$ cat config.mk
export PLATFORM = asap7
export DESIGN_NAME = imem_loader
export DESIGN_NICKNAME = d
export VERILOG_FILES = /design/src/rtl/imem_loader.sv
export SDC_FILE = /design/constraint.sdc
export NUM_CORES = 1
export LEC_CHECK = 0
export ABC_AREA = 0
export BUFFER_PORTS_ARGS = -buffer_cell BUFx2_ASAP7_75t_R
export CAP_MARGIN = 25
export CELL_PAD_IN_SITES_DETAIL_PLACEMENT = 1
export CELL_PAD_IN_SITES_GLOBAL_PLACEMENT = 1
export CORE_MARGIN = 1
export CORE_UTILIZATION = 47
export CORNER = BC
export DETAILED_ROUTE_END_ITERATION = 8
export GPL_ROUTABILITY_DRIVEN = 0
export PLACE_DENSITY = 0.89
export SLEW_MARGIN = 20
export SYNTH_ARGS = -nofsm -noshare
export SYNTH_HDL_FRONTEND = slang
export SYNTH_SLANG_ARGS = --single-unit
$ cat constraint.sdc
# times in ps, capacitances in fF
create_clock -name clk -period 240 [get_ports clk]
set_clock_uncertainty 20 [all_clocks]
set_input_delay 24 -clock clk [delete_from_list [all_inputs] [get_ports clk]]
set_output_delay 24 -clock clk [all_outputs]
set_load 0.5 [all_outputs]
$ cat src/rtl/imem_loader.sv
// imem_loader: assembles a little-endian byte stream into 32-bit words and
// writes them sequentially from word 0 into the instruction memory, holding
// the CPU off for the duration of the load.
module imem_loader #(
  parameter int DEPTH  = 64,
  parameter int ADDR_W = 6
) (
  input  logic              clk,
  input  logic              rst,
  input  logic              start,
  input  logic [ADDR_W:0]   num_words,
  input  logic              abort,
  input  logic              byte_valid,
  input  logic [7:0]        byte_data,
  output logic              byte_ready,
  output logic              mem_we,
  output logic [ADDR_W-1:0] mem_waddr,
  output logic [31:0]       mem_wdata,
  output logic              cpu_hold,
  output logic              busy,
  output logic              done,
  output logic              error,
  output logic [ADDR_W:0]   words_written
);

  localparam logic [1:0] S_IDLE  = 2'd0;
  localparam logic [1:0] S_LOAD  = 2'd1;
  localparam logic [1:0] S_WRITE = 2'd2;
  localparam logic [1:0] S_DONE  = 2'd3;

  localparam logic [ADDR_W:0]   DEPTH_W  = (ADDR_W + 1)'(DEPTH);
  localparam logic [ADDR_W:0]   ONE_W    = (ADDR_W + 1)'(1);
  localparam logic [ADDR_W-1:0] ONE_A    = ADDR_W'(1);

  logic [1:0]        state;
  logic [1:0]        byte_idx;
  logic [ADDR_W-1:0] word_idx;
  logic [ADDR_W:0]   word_cnt;
  logic [23:0]       asm_buf;
  logic              accept;
  logic              count_ok;
  logic [ADDR_W:0]   ww_next;

  assign accept   = byte_valid && byte_ready;
  assign count_ok = (num_words != '0) && (num_words <= DEPTH_W);
  assign ww_next  = words_written + ONE_W;

  // Handshake and status outputs decode directly from the current state.
  always_comb begin
    byte_ready = (state == S_LOAD);
    mem_we     = (state == S_WRITE);
    busy       = (state == S_LOAD) || (state == S_WRITE);
    cpu_hold   = (state != S_IDLE);
    done       = (state == S_DONE);
  end

  // Load sequencer: byte assembly, write staging, word counting, error pulse.
  always_ff @(posedge clk or negedge rst) begin
    if (!rst) begin
      state         <= S_IDLE;
      byte_idx      <= '0;
      word_idx      <= '0;
      word_cnt      <= '0;
      asm_buf       <= '0;
      mem_waddr     <= '0;
      mem_wdata     <= '0;
      words_written <= '0;
      error         <= 1'b0;
    end else begin
      error <= 1'b0;
      case (state)
        S_IDLE: begin
          if (start) begin
            if (count_ok) begin
              word_cnt      <= num_words;
              word_idx      <= '0;
              words_written <= '0;
              byte_idx      <= '0;
              state         <= S_LOAD;
            end else begin
              error <= 1'b1;
            end
          end
        end
        S_LOAD: begin
          if (abort) begin
            byte_idx <= '0;
            state    <= S_IDLE;
          end else if (accept) begin
            byte_idx <= byte_idx + 2'd1;
            case (byte_idx)
              2'd0: asm_buf[7:0]   <= byte_data;
              2'd1: asm_buf[15:8]  <= byte_data;
              2'd2: asm_buf[23:16] <= byte_data;
              default: begin
                // The final byte is merged straight into the write register so
                // mem_we can fire on the very next cycle.
                mem_wdata <= {byte_data, asm_buf};
                mem_waddr <= word_idx;
                state     <= S_WRITE;
              end
            endcase
          end
        end
        S_WRITE: begin
          if (abort) begin
            state <= S_IDLE;
          end else begin
            word_idx      <= word_idx + ONE_A;
            words_written <= ww_next;
            state         <= (ww_next == word_cnt) ? S_DONE : S_LOAD;
          end
        end
        default: begin
          state <= S_IDLE;
        end
      endcase
    end
  end

endmodule

==> run metrics, run 1 <==
first-pass GRT wire length=about 2300 µm; largest net degree at the start of global routing=37; storage element area=roughly 33 µm²; Simple-Gate Fraction of Synth Area=0.200; Hold Vio Cnt, Final=0; Period minus WS final=235 ps; CTS buffer count=9; # DRC=0; ANT nets after route=0; total power draw=between 2000 and 2500 µW; Hold EP=word_cnt[5]$_DFFE_PN0P_; core area=about 130 µm²; Crit Path Class=register to register; Crit path buffers/inverters=2; ranking of synthesized cells by area=DFFASRHQNx1 53%, OA21x2 11%, NAND2x1 9.3%, INVx1 3.8%, AND2x2 2.4%; Max H-tree Level=3; worst skew pair latency=about 49 ps; relative slew slack=0.619; # clock sinks=87; worst vdd ir=roughly 8.5 mV; Yosys reg bits=a little under 90; setup_tns=0 ps; R2R Path End=asm_buf[19]$_DFFE_PN0P_; CP max-delay cell=DFFASRHQNx1; Synth Cell Area=around 62 µm²; die width=about 13 µm; DR pass1 iterations=4; Post-layout nets=649; CP Launch Type=register; cell count after synthesis=slightly above 400; Hold Path Cell Cnt=5; Yosys top cell by area=DFFASRHQNx1; vias in the first global route=around 4500; Lkg Pwr=a little over 0.04 µW; Yosys top cell area share=0.534; area post-placement=approximately 73 µm²; routed len/inst=1.96 µm; DRT iter0 DRCs=147; sequential share of the synthesized area=0.534; R2R setup slack=approximately 4.8 ps; I/O pins=between 70 and 80; Area Growth Syn to Fin=28.7%; fin crit share=0.980; Crit path arrival time=~250 ps; post-synth cell types=30; Achievable Freq=4.25 GHz; hpwl dp=between 900 and 1000 µm; total number of vias=around 4500; IO buf count=70; Compound-Gate Fraction of Synth Area=0.156; Hold Crit Start=num_words[5]; Largest delay share family, worst path=simple AND/OR/NAND/NOR gates; filler instances=960; row count=42; R2R Path Start=state[1]$_DFFE_PN0P_; clock-pin slew on the worst setup and hold paths=slightly above 20 ps; design area=approximately 80 µm²; combinational family with the most area after synthesis=simple AND/OR/NAND/NOR gates; average vias per placed instance=6.25; CP cell instances=INVx1, OR4x1, OR3x1, BUFx3, NAND2x1, OA21x2; Avg Cell Area, Syn=approximately 0.15 µm²; area of the multi-input gates=24.3 µm²; root buf cell=BUFx4; diode count=0; status=finished clean; Total GRT Usage=0.100; CTS tree=done; Syn. warnings=1; Worst Hold Class=input port to register; wirelength, routed=between 1000 and 1500 µm; Max FO, Critical Path=16; Worst Setup End Kind=register; Pins Over Slew Limit=0; CP required=~260 ps; R2R cell count=6; Die Y-Extent=13.5 µm; Starting Density=0.478; final setup fails=0; adder-cell share of the synthesized area=0; Post-Layout Cell Count=around 720; Worst-Margin Slew=roughly 120 ps; Longest Clk Path Bufs=2; number of max-cap violations=0; placed insts=644; Pwr Density=roughly 29000 nW/µm²; ratio of cells with drive above 1 in the final layout=0.434; die area=roughly 180 µm²; Overflow after GRT=0; xor and xnor area share after synthesis=0.0366; slowest cell delay on critical path=62 ps
-- placed cells by master, fill, tap and decap left out, types with 8 or more instances in the layout --
cell type    Yosys  layout
AND2x2          17      17
AO21x1          14      14
BUFx2            2     127
BUFx3           14      17
BUFx4            0       9
DFFASRHQNx1     87      87
INVx1           54      54
NAND2x1         66      66
NOR2x1          10      10
OA21x2          64      64
OR3x1           15      15
TIEHIx1          1      87
XNOR2x2          8       8
-- cells by family (layout without fill, tap and decap cells) --
logic type / after synthesis / count (layout)
xor gates and xnor gates: 14 / 14
buffers and inverters: 76 / 220
AOI/OAI and AO/OA: 94 / 94
and+or+nand+nor: 132 / 132
DFF: 87 / 87
other: 1 / 87
-- power by group --
part	total [µW]	switching [µW]	internal (µW)
Combinational	981	400	580
Clock	363	206	156
Sequential	971	160	810
Total	2310	767	1550
-- metrics by stage --
| step | utilization | setup slack, ps | hold WS [ps] |
|---|---|---|---|
| after floorplan | - | 21.8 | -12.9 |
| after detailed placement | 0.567 | 11.3 | 21.9 |
| after CTS | 0.614 | 6.04 | 4.31 |
| after global routing | 0.615 | -0.584 | 5.00 |
| final | 0.615 | 4.77 | 6.10 |
| after global placement | 0.567 | 16.7 | 21.1 |
-- area by class of cell --
class | instances | area share
timing repair buffer | 149 | 0.145
clock inverter | 4 | 0.00807
tap | 84 | 0.0308
tie | 87 | 0.0479
multi-input combinational | 240 | 0.305
sequential | 87 | 0.415
clock buffer | 12 | 0.0176
inverter | 55 | 0.0304
-- worst reg2reg max path, stage by stage, from the launching register on --
cell and delay [ps]:
DFFASRHQNx1 62, INVx1 18, OR4x1 38, OR3x1 25, BUFx3 25, NAND2x1 18
OA21x2 17
-- timing repair --
item | in CTS | in global routing
hold endpoints to repair | 135 | 0
gates resized for setup | 0 | 0
endpoints found under the setup margin | 0 | 17
hold buffers | 56 | 0
setup buffers | 0 | 2
-- sequential cells by signal, indices dropped and copies added, names as in the netlist --
name / cells
asm_buf: 24
mem_wdata: 32
byte_idx: 2
error: 1
word_cnt: 7
state: 2
word_idx: 6
mem_waddr: 6
words_written: 7
-- routing by layer --
layer	GRT usage	vias up	wire length [µm]
M1	-	1651	-
M5	0.0344	0	53
M7	0	-	0
M2	0.215	2511	497
M3	0.217	268	742
M4	0.0232	55	117
M6	0	0	0
-- Yosys cell counts --
cell / n
NAND2x1: 66
BUFx2: 2
AND3x1: 6
OR5x1: 1
INVx2: 1
OAI21x1: 7
TIEHIx1: 1
INVx1: 54
AND2x2: 17
AND3x2: 1
DFFASRHQNx1: 87
AND5x1: 2
XOR2x2: 5
NOR3x2: 1
AO32x1: 2
AND3x4: 2
AND4x1: 2
XNOR2x1: 1
OR3x1: 15
AOI21x1: 2
NOR2x1: 10
OR4x1: 4
OA21x2: 64
AND5x2: 1
BUFx6f: 5
OA211x2: 5
AO21x1: 14
BUFx3: 14
OR2x2: 4
XNOR2x2: 8
-- worst max path at each step --
| stage | slack [ps] | depth (start not counted) | endpoint | from |
|---|---|---|---|---|
| 2_1_floorplan | 22 | 6 | word_idx[4]$_DFFE_PN0P_ | state[1]$_DFFE_PN0P_ |
| 3_3_place_gp | 17 | 5 | mem_wdata[26]$_DFFE_PN0P_ | state[1]$_DFFE_PN0P_ |
| 3_5_place_dp | 11 | 6 | asm_buf[19]$_DFFE_PN0P_ | state[1]$_DFFE_PN0P_ |
| 4_1_cts | 6 | 7 | word_cnt[4]$_DFFE_PN0P_ | state[1]$_DFFE_PN0P_ |
| 5_1_grt | -0.6 | 6 | asm_buf[19]$_DFFE_PN0P_ | state[1]$_DFFE_PN0P_ |
| 6_report | 5 | 6 | asm_buf[19]$_DFFE_PN0P_ | state[1]$_DFFE_PN0P_ |
(Power assumes the default switching activity.)
==> run 2: changes to the inputs <==
--- a/config.mk
+++ b/config.mk
@@ -7,3 +7,3 @@
 export LEC_CHECK = 0
-export ABC_AREA = 0
+export ABC_AREA = 1
 export BUFFER_PORTS_ARGS = -buffer_cell BUFx2_ASAP7_75t_R
@@ -13,3 +13,3 @@
 export CORE_MARGIN = 1
-export CORE_UTILIZATION = 47
+export CORE_UTILIZATION = 46
 export CORNER = BC
@@ -17,3 +17,3 @@
 export GPL_ROUTABILITY_DRIVEN = 0
-export PLACE_DENSITY = 0.89
+export PLACE_DENSITY = 0.88
 export SLEW_MARGIN = 20
--- a/constraint.sdc
+++ b/constraint.sdc
@@ -5,2 +5,2 @@
 set_output_delay 24 -clock clk [all_outputs]
-set_load 0.5 [all_outputs]
+set_load 5 [all_outputs]
==> run metrics, run 2 <==
Yosys top cell by area=DFFASRHQNx1; Longest Clk Path Bufs=2 (unchanged); adder-cell share of the synthesized area=0 (unchanged); top flop regs=mem_wdata (32), asm_buf (24); die width=13.6 µm (+0.84%); # DRC=0 (unchanged); core area=130 µm² (+0.95%); slowest cell delay on critical path=54 ps (-8 ps); # clock sinks=87 (unchanged); Area Growth Syn to Fin=28.7% (about the same); Lkg Pwr=0.0382 µW (-7.9%); Hold Vio Cnt, Final=0 (unchanged); routed len/inst=2.04 µm (+4.0%); ys async rst share=1.00 (unchanged); ratio of cells with drive above 1 in the final layout=0.296 (-0.138); fin crit share=0.987 (+0.00694); ranking of synthesized cells by area=DFFASRHQNx1 53%, NOR2x1 12%, AO21x1 11%, INVx1 4.7%, AND3x1 2.1%; Pins Over Slew Limit=0 (unchanged); Pwr Density=22200 nW/µm² (-24%); cell count after synthesis=420 (+4.0%); Crit Path Class=register to register; most common cell after layout, fill and taps aside=BUFx2; Die Y-Extent=13.6 µm (+0.84%); Starting Density=0.473 (-0.00539); Worst Hold Class=input port to register; CP max-delay cell=DFFASRHQNx1; Period minus WS final=237 ps (+1.67 ps); die area=184 µm² (+1.7%); worst skew pair latency=49 ps (about the same); clock-pin slew on the worst setup and hold paths=22 ps (about the same); worst vdd ir=7.49 mV (-12%); wirelength, routed=1500 µm (+6.2%); hpwl dp=932 µm (+0.45%); Simple-Gate Fraction of Synth Area=0.201 (+0.000851); cell mode on critical path=BUFx3; diode count=0 (unchanged); Main synth FF type=DFFASRHQNx1; ANT nets after route=0 (unchanged); CTS buffer count=9 (unchanged); Yosys top cell area share=0.535 (+0.00101); CTS tree=done; Worst Setup End Kind=register; relative slew slack=0.680 (+0.0610); Compound-Gate Fraction of Synth Area=0.168 (+0.0119); number of max-cap violations=0 (unchanged); status=finished clean; Syn. warnings=1 (unchanged); Biggest register=mem_wdata; total number of vias=4579 (+2.1%); xor and xnor area share after synthesis=0.0156 (-0.0210); Synth Cell Area=61.7 µm² (-0.19%); I/O pins=71 (unchanged); Overflow after GRT=0 (unchanged); most frequent cell after synthesis=DFFASRHQNx1; root buf cell=BUFx4; max reg flops=32 (unchanged); CP required=256 ps (about the same); Util after Layout=0.609 (-0.00679); Avg Cell Area, Syn=0.147 µm² (-4.0%); Crit path arrival time=252 ps (about the same); row count=42 (unchanged); DRT iter0 DRCs=57 (-61%); final setup fails=0 (unchanged); Synth top cells by count=87 x DFFASRHQNx1, 83 x NOR2x1, 77 x AO21x1; Worst-Margin Slew=103 ps (-19.5 ps); DR pass1 iterations=2 (-2); average vias per placed instance=6.25 (about the same); total power draw=1760 µW (-24%); Total GRT Usage=0.101 (+0.00123); largest net degree at the start of global routing=32 (-14%); sequential share of the synthesized area=0.535 (+0.00101); Max H-tree Level=3 (unchanged); post-synth cell types=30 (unchanged); CP cell instances=BUFx3, AND3x2, OAI21x1, NAND2x1, BUFx3, AO21x1, AND2x2; commonest non-fill, non-tap cells in the layout=131 x BUFx2, 87 x DFFASRHQNx1, 87 x TIEHIx1; filler instances=1001 (+4.3%); combinational family with the most area after synthesis=simple AND/OR/NAND/NOR gates; Post-layout nets=664 (+2.3%); Max FO, Critical Path=9 (-7); setup_tns=0 ps (unchanged); Yosys reg bits=87 (unchanged); vias in the first global route=4501 (-0.49%); CP Launch Type=register; R2R setup slack=3 ps (-2 ps); Achievable Freq=4.22 GHz (-0.70%); first-pass GRT wire length=2300 µm (+0.75%); IO buf count=70 (unchanged)
==> run 2: critical path: cells and delay by family (launching register included) <==
kind	cells	cell delay (ps)
buffers and inverters	2	40
AND/OR/NAND/NOR	3	66
flip-flops	1	54
AO/OA/AOI/OAI	2	39
==> run 2: path summary, 6_finish.rpt <==
path,from,endpoint,cells after the start
worst min-delay path,abort,state[1]$_DFFE_PN0P_,5
worst max register to register,state[1]$_DFFE_PN0P_,word_idx[3]$_DFFE_PN0P_,7
min in group asynchronous,rst,byte_idx[1]$_DFFE_PN0P_,5
worst max-delay path,state[1]$_DFFE_PN0P_,word_idx[3]$_DFFE_PN0P_,7
worst min register to register,word_idx[1]$_DFFE_PN0P_,word_idx[1]$_DFFE_PN0P_,1
max in group asynchronous,rst,mem_wdata[31]$_DFFE_PN0P_,5
==> run 2: per-stage QoR <==
| step | hold slack (ps) | setup slack [ps] | std cells | cell area, µm² |
|---|---|---|---|---|
| final | 3.36 | 3.10 | 733 | 79.4 |
| after global routing | 2.31 | -0.879 | 733 | 79.4 |
| after CTS | 0.367 | 6.22 | 730 | 79.1 |
| after detailed placement | 20.3 | 13.2 | 653 | 72.3 |
| after global placement | 20.2 | 16.7 | 653 | 72.3 |
| after floorplan | -12.9 | 10.3 | 506 | 65.4 |
==> run 2: logic make-up after synthesis <==
kind of cell              Yosys count
AOI/OAI and AO/OA                 108
xor gates and xnor gates            6
buffers and inverters              86
DFF                                87
other                               1
and+or+nand+nor                   132
==> run 2: where the power goes <==
part           internal, µW  switching [µW]  total (µW)  leakage, µW
logic                   322             355         677       0.0276
registers               606             127         733      0.00936
clock network           129             219         349      0.00131
total                  1060             702        1760       0.0382
==> run 2: per-layer routing <==
metal / wire length [µm] / track usage / part of all wire
M2: 497 / 0.207 / 0.33
M3: 834 / 0.233 / 0.56
M4: 117 / 0.0198 / 0.078
M5: 47 / 0.0312 / 0.031
M6: 0 / 0 / 0
M7: 0 / 0 / 0
==> run 2: final cells by class <==
cell class / count / area [µm²] / area share
clock buffer: 10 / 1.09 / 0.0138
clock inverter: 6 / 1.22 / 0.0154
inverter: 68 / 3.05 / 0.0384
multi-input combinational: 246 / 23.7 / 0.299
sequential: 87 / 33.0 / 0.415
tap: 84 / 2.45 / 0.0309
tie: 87 / 3.81 / 0.0479
timing repair buffer: 145 / 11.1 / 0.139
==> run 2: repair_timing <==
item / in CTS / in global routing
resized for setup: 0 / 2
setup buffers: 0 / 3
setup endpoints to repair: 0 / 13
hold endpoints to repair: 71 / 0
hold buffers: 61 / 0
==> run 3: changes to the inputs <==
==> constraint.sdc (replaced) <==
# times in ps, capacitances in fF
create_clock -name clk -period 240 [get_ports clk]
set_clock_uncertainty 20 [all_clocks]
set_input_delay 12 -clock clk [delete_from_list [all_inputs] [get_ports clk]]
set_output_delay 12 -clock clk [all_outputs]
set_load 5 [all_outputs]
==> run metrics, run 3 (same netlist as run 2, synthesis figures left out) <==
IO buf count=70 (unchanged); I/O pins=71 (unchanged); Worst Hold Class=input port to register; total number of vias=4723 (+3.1%); root buf cell=BUFx4; average vias per placed instance=6.30 (+0.81%); Starting Density=0.473 (unchanged); filler instances=1029 (+2.8%); Period minus WS final=239 ps (+1.84 ps); Util after Layout=0.611 (+0.00268); max reg flops=32 (unchanged); first-pass GRT wire length=2400 µm (+4.5%); Cell Int Power=1060 µW (-0.18%); commonest non-fill, non-tap cells in the layout=152 x BUFx2, 87 x DFFASRHQNx1, 87 x TIEHIx1; Die Y-Extent=13.6 µm (unchanged); CP cell instances=INVx4, NOR2x2, AND3x4, AND3x1, BUFx3, NOR2x1, AO21x1, BUFx2; Total GRT Usage=0.106 (+0.00463); register share of total power=0.423 (+0.006); sw power=686 µW (-2.2%); most common cell after layout, fill and taps aside=BUFx2; Crit path arrival time=265 ps (+13 ps); total power draw=1740 µW (-0.97%); Pins Over Slew Limit=0 (unchanged); clock group share of total power=0.190 (-0.008); CP Launch Type=register; GR Util M4=0.0288 (+0.00901); Lkg Pwr=0.0385 µW (+0.60%); DRT iter0 DRCs=133 (+130%); area post-placement=72.0 µm² (-0.40%); diode count=0 (unchanged); Worst Setup End Kind=register; Hold Vio Cnt, Final=0 (unchanged); Biggest register=mem_wdata; Longest Clk Path Bufs=2 (unchanged); worst skew pair latency=50 ps (about the same); slowest cell delay on critical path=62 ps (+8 ps); fin crit share=0.995 (+0.00765); ratio of cells with drive above 1 in the final layout=0.312 (+0.0165); Area Growth Syn to Fin=29.3%; CP max-delay cell=DFFASRHQNx1; Comb power frac=0.387 (+0.002); Post-layout nets=681 (+2.6%); Max FO, Critical Path=16 (+7); Hold WS=4.03 ps (+0.666 ps); Hold Path Cell Cnt=6 (+1); Pwr Density=21800 nW/µm² (-1.4%); worst vdd ir=5.89 mV (-21%); hpwl dp=902 µm (-3.2%); top flop regs=mem_wdata (32), asm_buf (24); GRT M2 Usage=0.224 (+0.0167); design area=79.7 µm² (+0.44%); Crit Path Class=register to register; number of max-cap violations=0 (unchanged); ANT nets after route=0 (unchanged); clock-pin slew on the worst setup and hold paths=20 ps (about the same); die width=13.6 µm (unchanged); status=finished clean; vias in the first global route=4502 (+0.022%); die area=184 µm² (unchanged); Achievable Freq=4.19 GHz (-0.77%); Switching Share=0.394 (-0.00481); # DRC=0 (unchanged); setup_tns=0 ps (unchanged); CTS tree=done; R2R setup slack=1 ps (-2 ps); DR pass1 iterations=2 (unchanged); CP required=267 ps (+11 ps); Post-CTS Resized=0 (unchanged); GRT busiest layer=M3; R2R cell count=8 (+1); routed len/inst=2.07 µm (+1.2%); CTS buffer count=9 (unchanged); # clock sinks=87 (unchanged); Max H-tree Level=3 (unchanged); largest net degree at the start of global routing=43 (+34%); Worst-Margin Slew=93.9 ps (-8.65 ps); Overflow after GRT=0 (unchanged); relative slew slack=0.707 (+0.0270); row count=42 (unchanged); final setup fails=0 (unchanged); M3 usage=0.232 (-0.00101); wirelength, routed=1550 µm (+3.5%); core area=130 µm² (unchanged)
run 3: timing repair:
action	CTS	global route
hold endpoints to repair	113	0
setup buffers	0	3
endpoints found under the setup margin	0	21
hold buffers	80	0
run 3: path summary, 6_finish.rpt:
check | start | endpoint
max | state[1]$_DFFE_PN0P_ | asm_buf[10]$_DFFE_PN0P_
min | num_words[6] | error$_DFF_PN0_
max reg2reg | state[1]$_DFFE_PN0P_ | asm_buf[10]$_DFFE_PN0P_
min reg2reg | word_idx[1]$_DFFE_PN0P_ | word_idx[1]$_DFFE_PN0P_
max in group asynchronous | rst | mem_wdata[0]$_DFFE_PN0P_
min in group asynchronous | rst | mem_wdata[12]$_DFFE_PN0P_
run 3: stage by stage:
step | worst slack, ps | instances
5_1_grt | -1.85 | 750
2_1_floorplan | 10.3 | 506
4_1_cts | 7.51 | 747
3_3_place_gp | 19.1 | 651
3_5_place_dp | 13.9 | 651
6_report | 1.27 | 750
run 3: final cells by class:
cell class	count	area [µm²]	share of cell area
clock buffer	12	1.24	0.0155
clock inverter	4	0.365	0.00457
inverter	68	3.03	0.0380
multi-input combinational	246	23.7	0.297
sequential	87	33.0	0.414
tap	84	2.45	0.0307
tie	87	3.81	0.0477
timing repair buffer	162	12.2	0.152
run 3: critical path, delay by kind of cell (launching register included):
family                 cells  cell delay (ps)
DFF                        1               62
AOI/OAI and AO/OA          1               17
buffers and inverters      3               53
and+or+nand+nor            4               78
run 3: power by group through the flow:
stage	Sequential [µW]	Clock, µW	Combinational [µW]
5_1_grt	744	349	700
6_report	737	332	673
3_5_place_dp	743	0	577
2_1_floorplan	718	0	503
3_3_place_gp	741	0	567
4_1_cts	731	327	647
run 3: metal layers:
layer,routed length [µm],part of all wire,vias up
M3,838,0.54,295
M7,0,0,-
M6,0,0,0
M2,524,0.34,2672
M4,139,0.090,47
M5,48,0.031,0
M1,-,-,1709
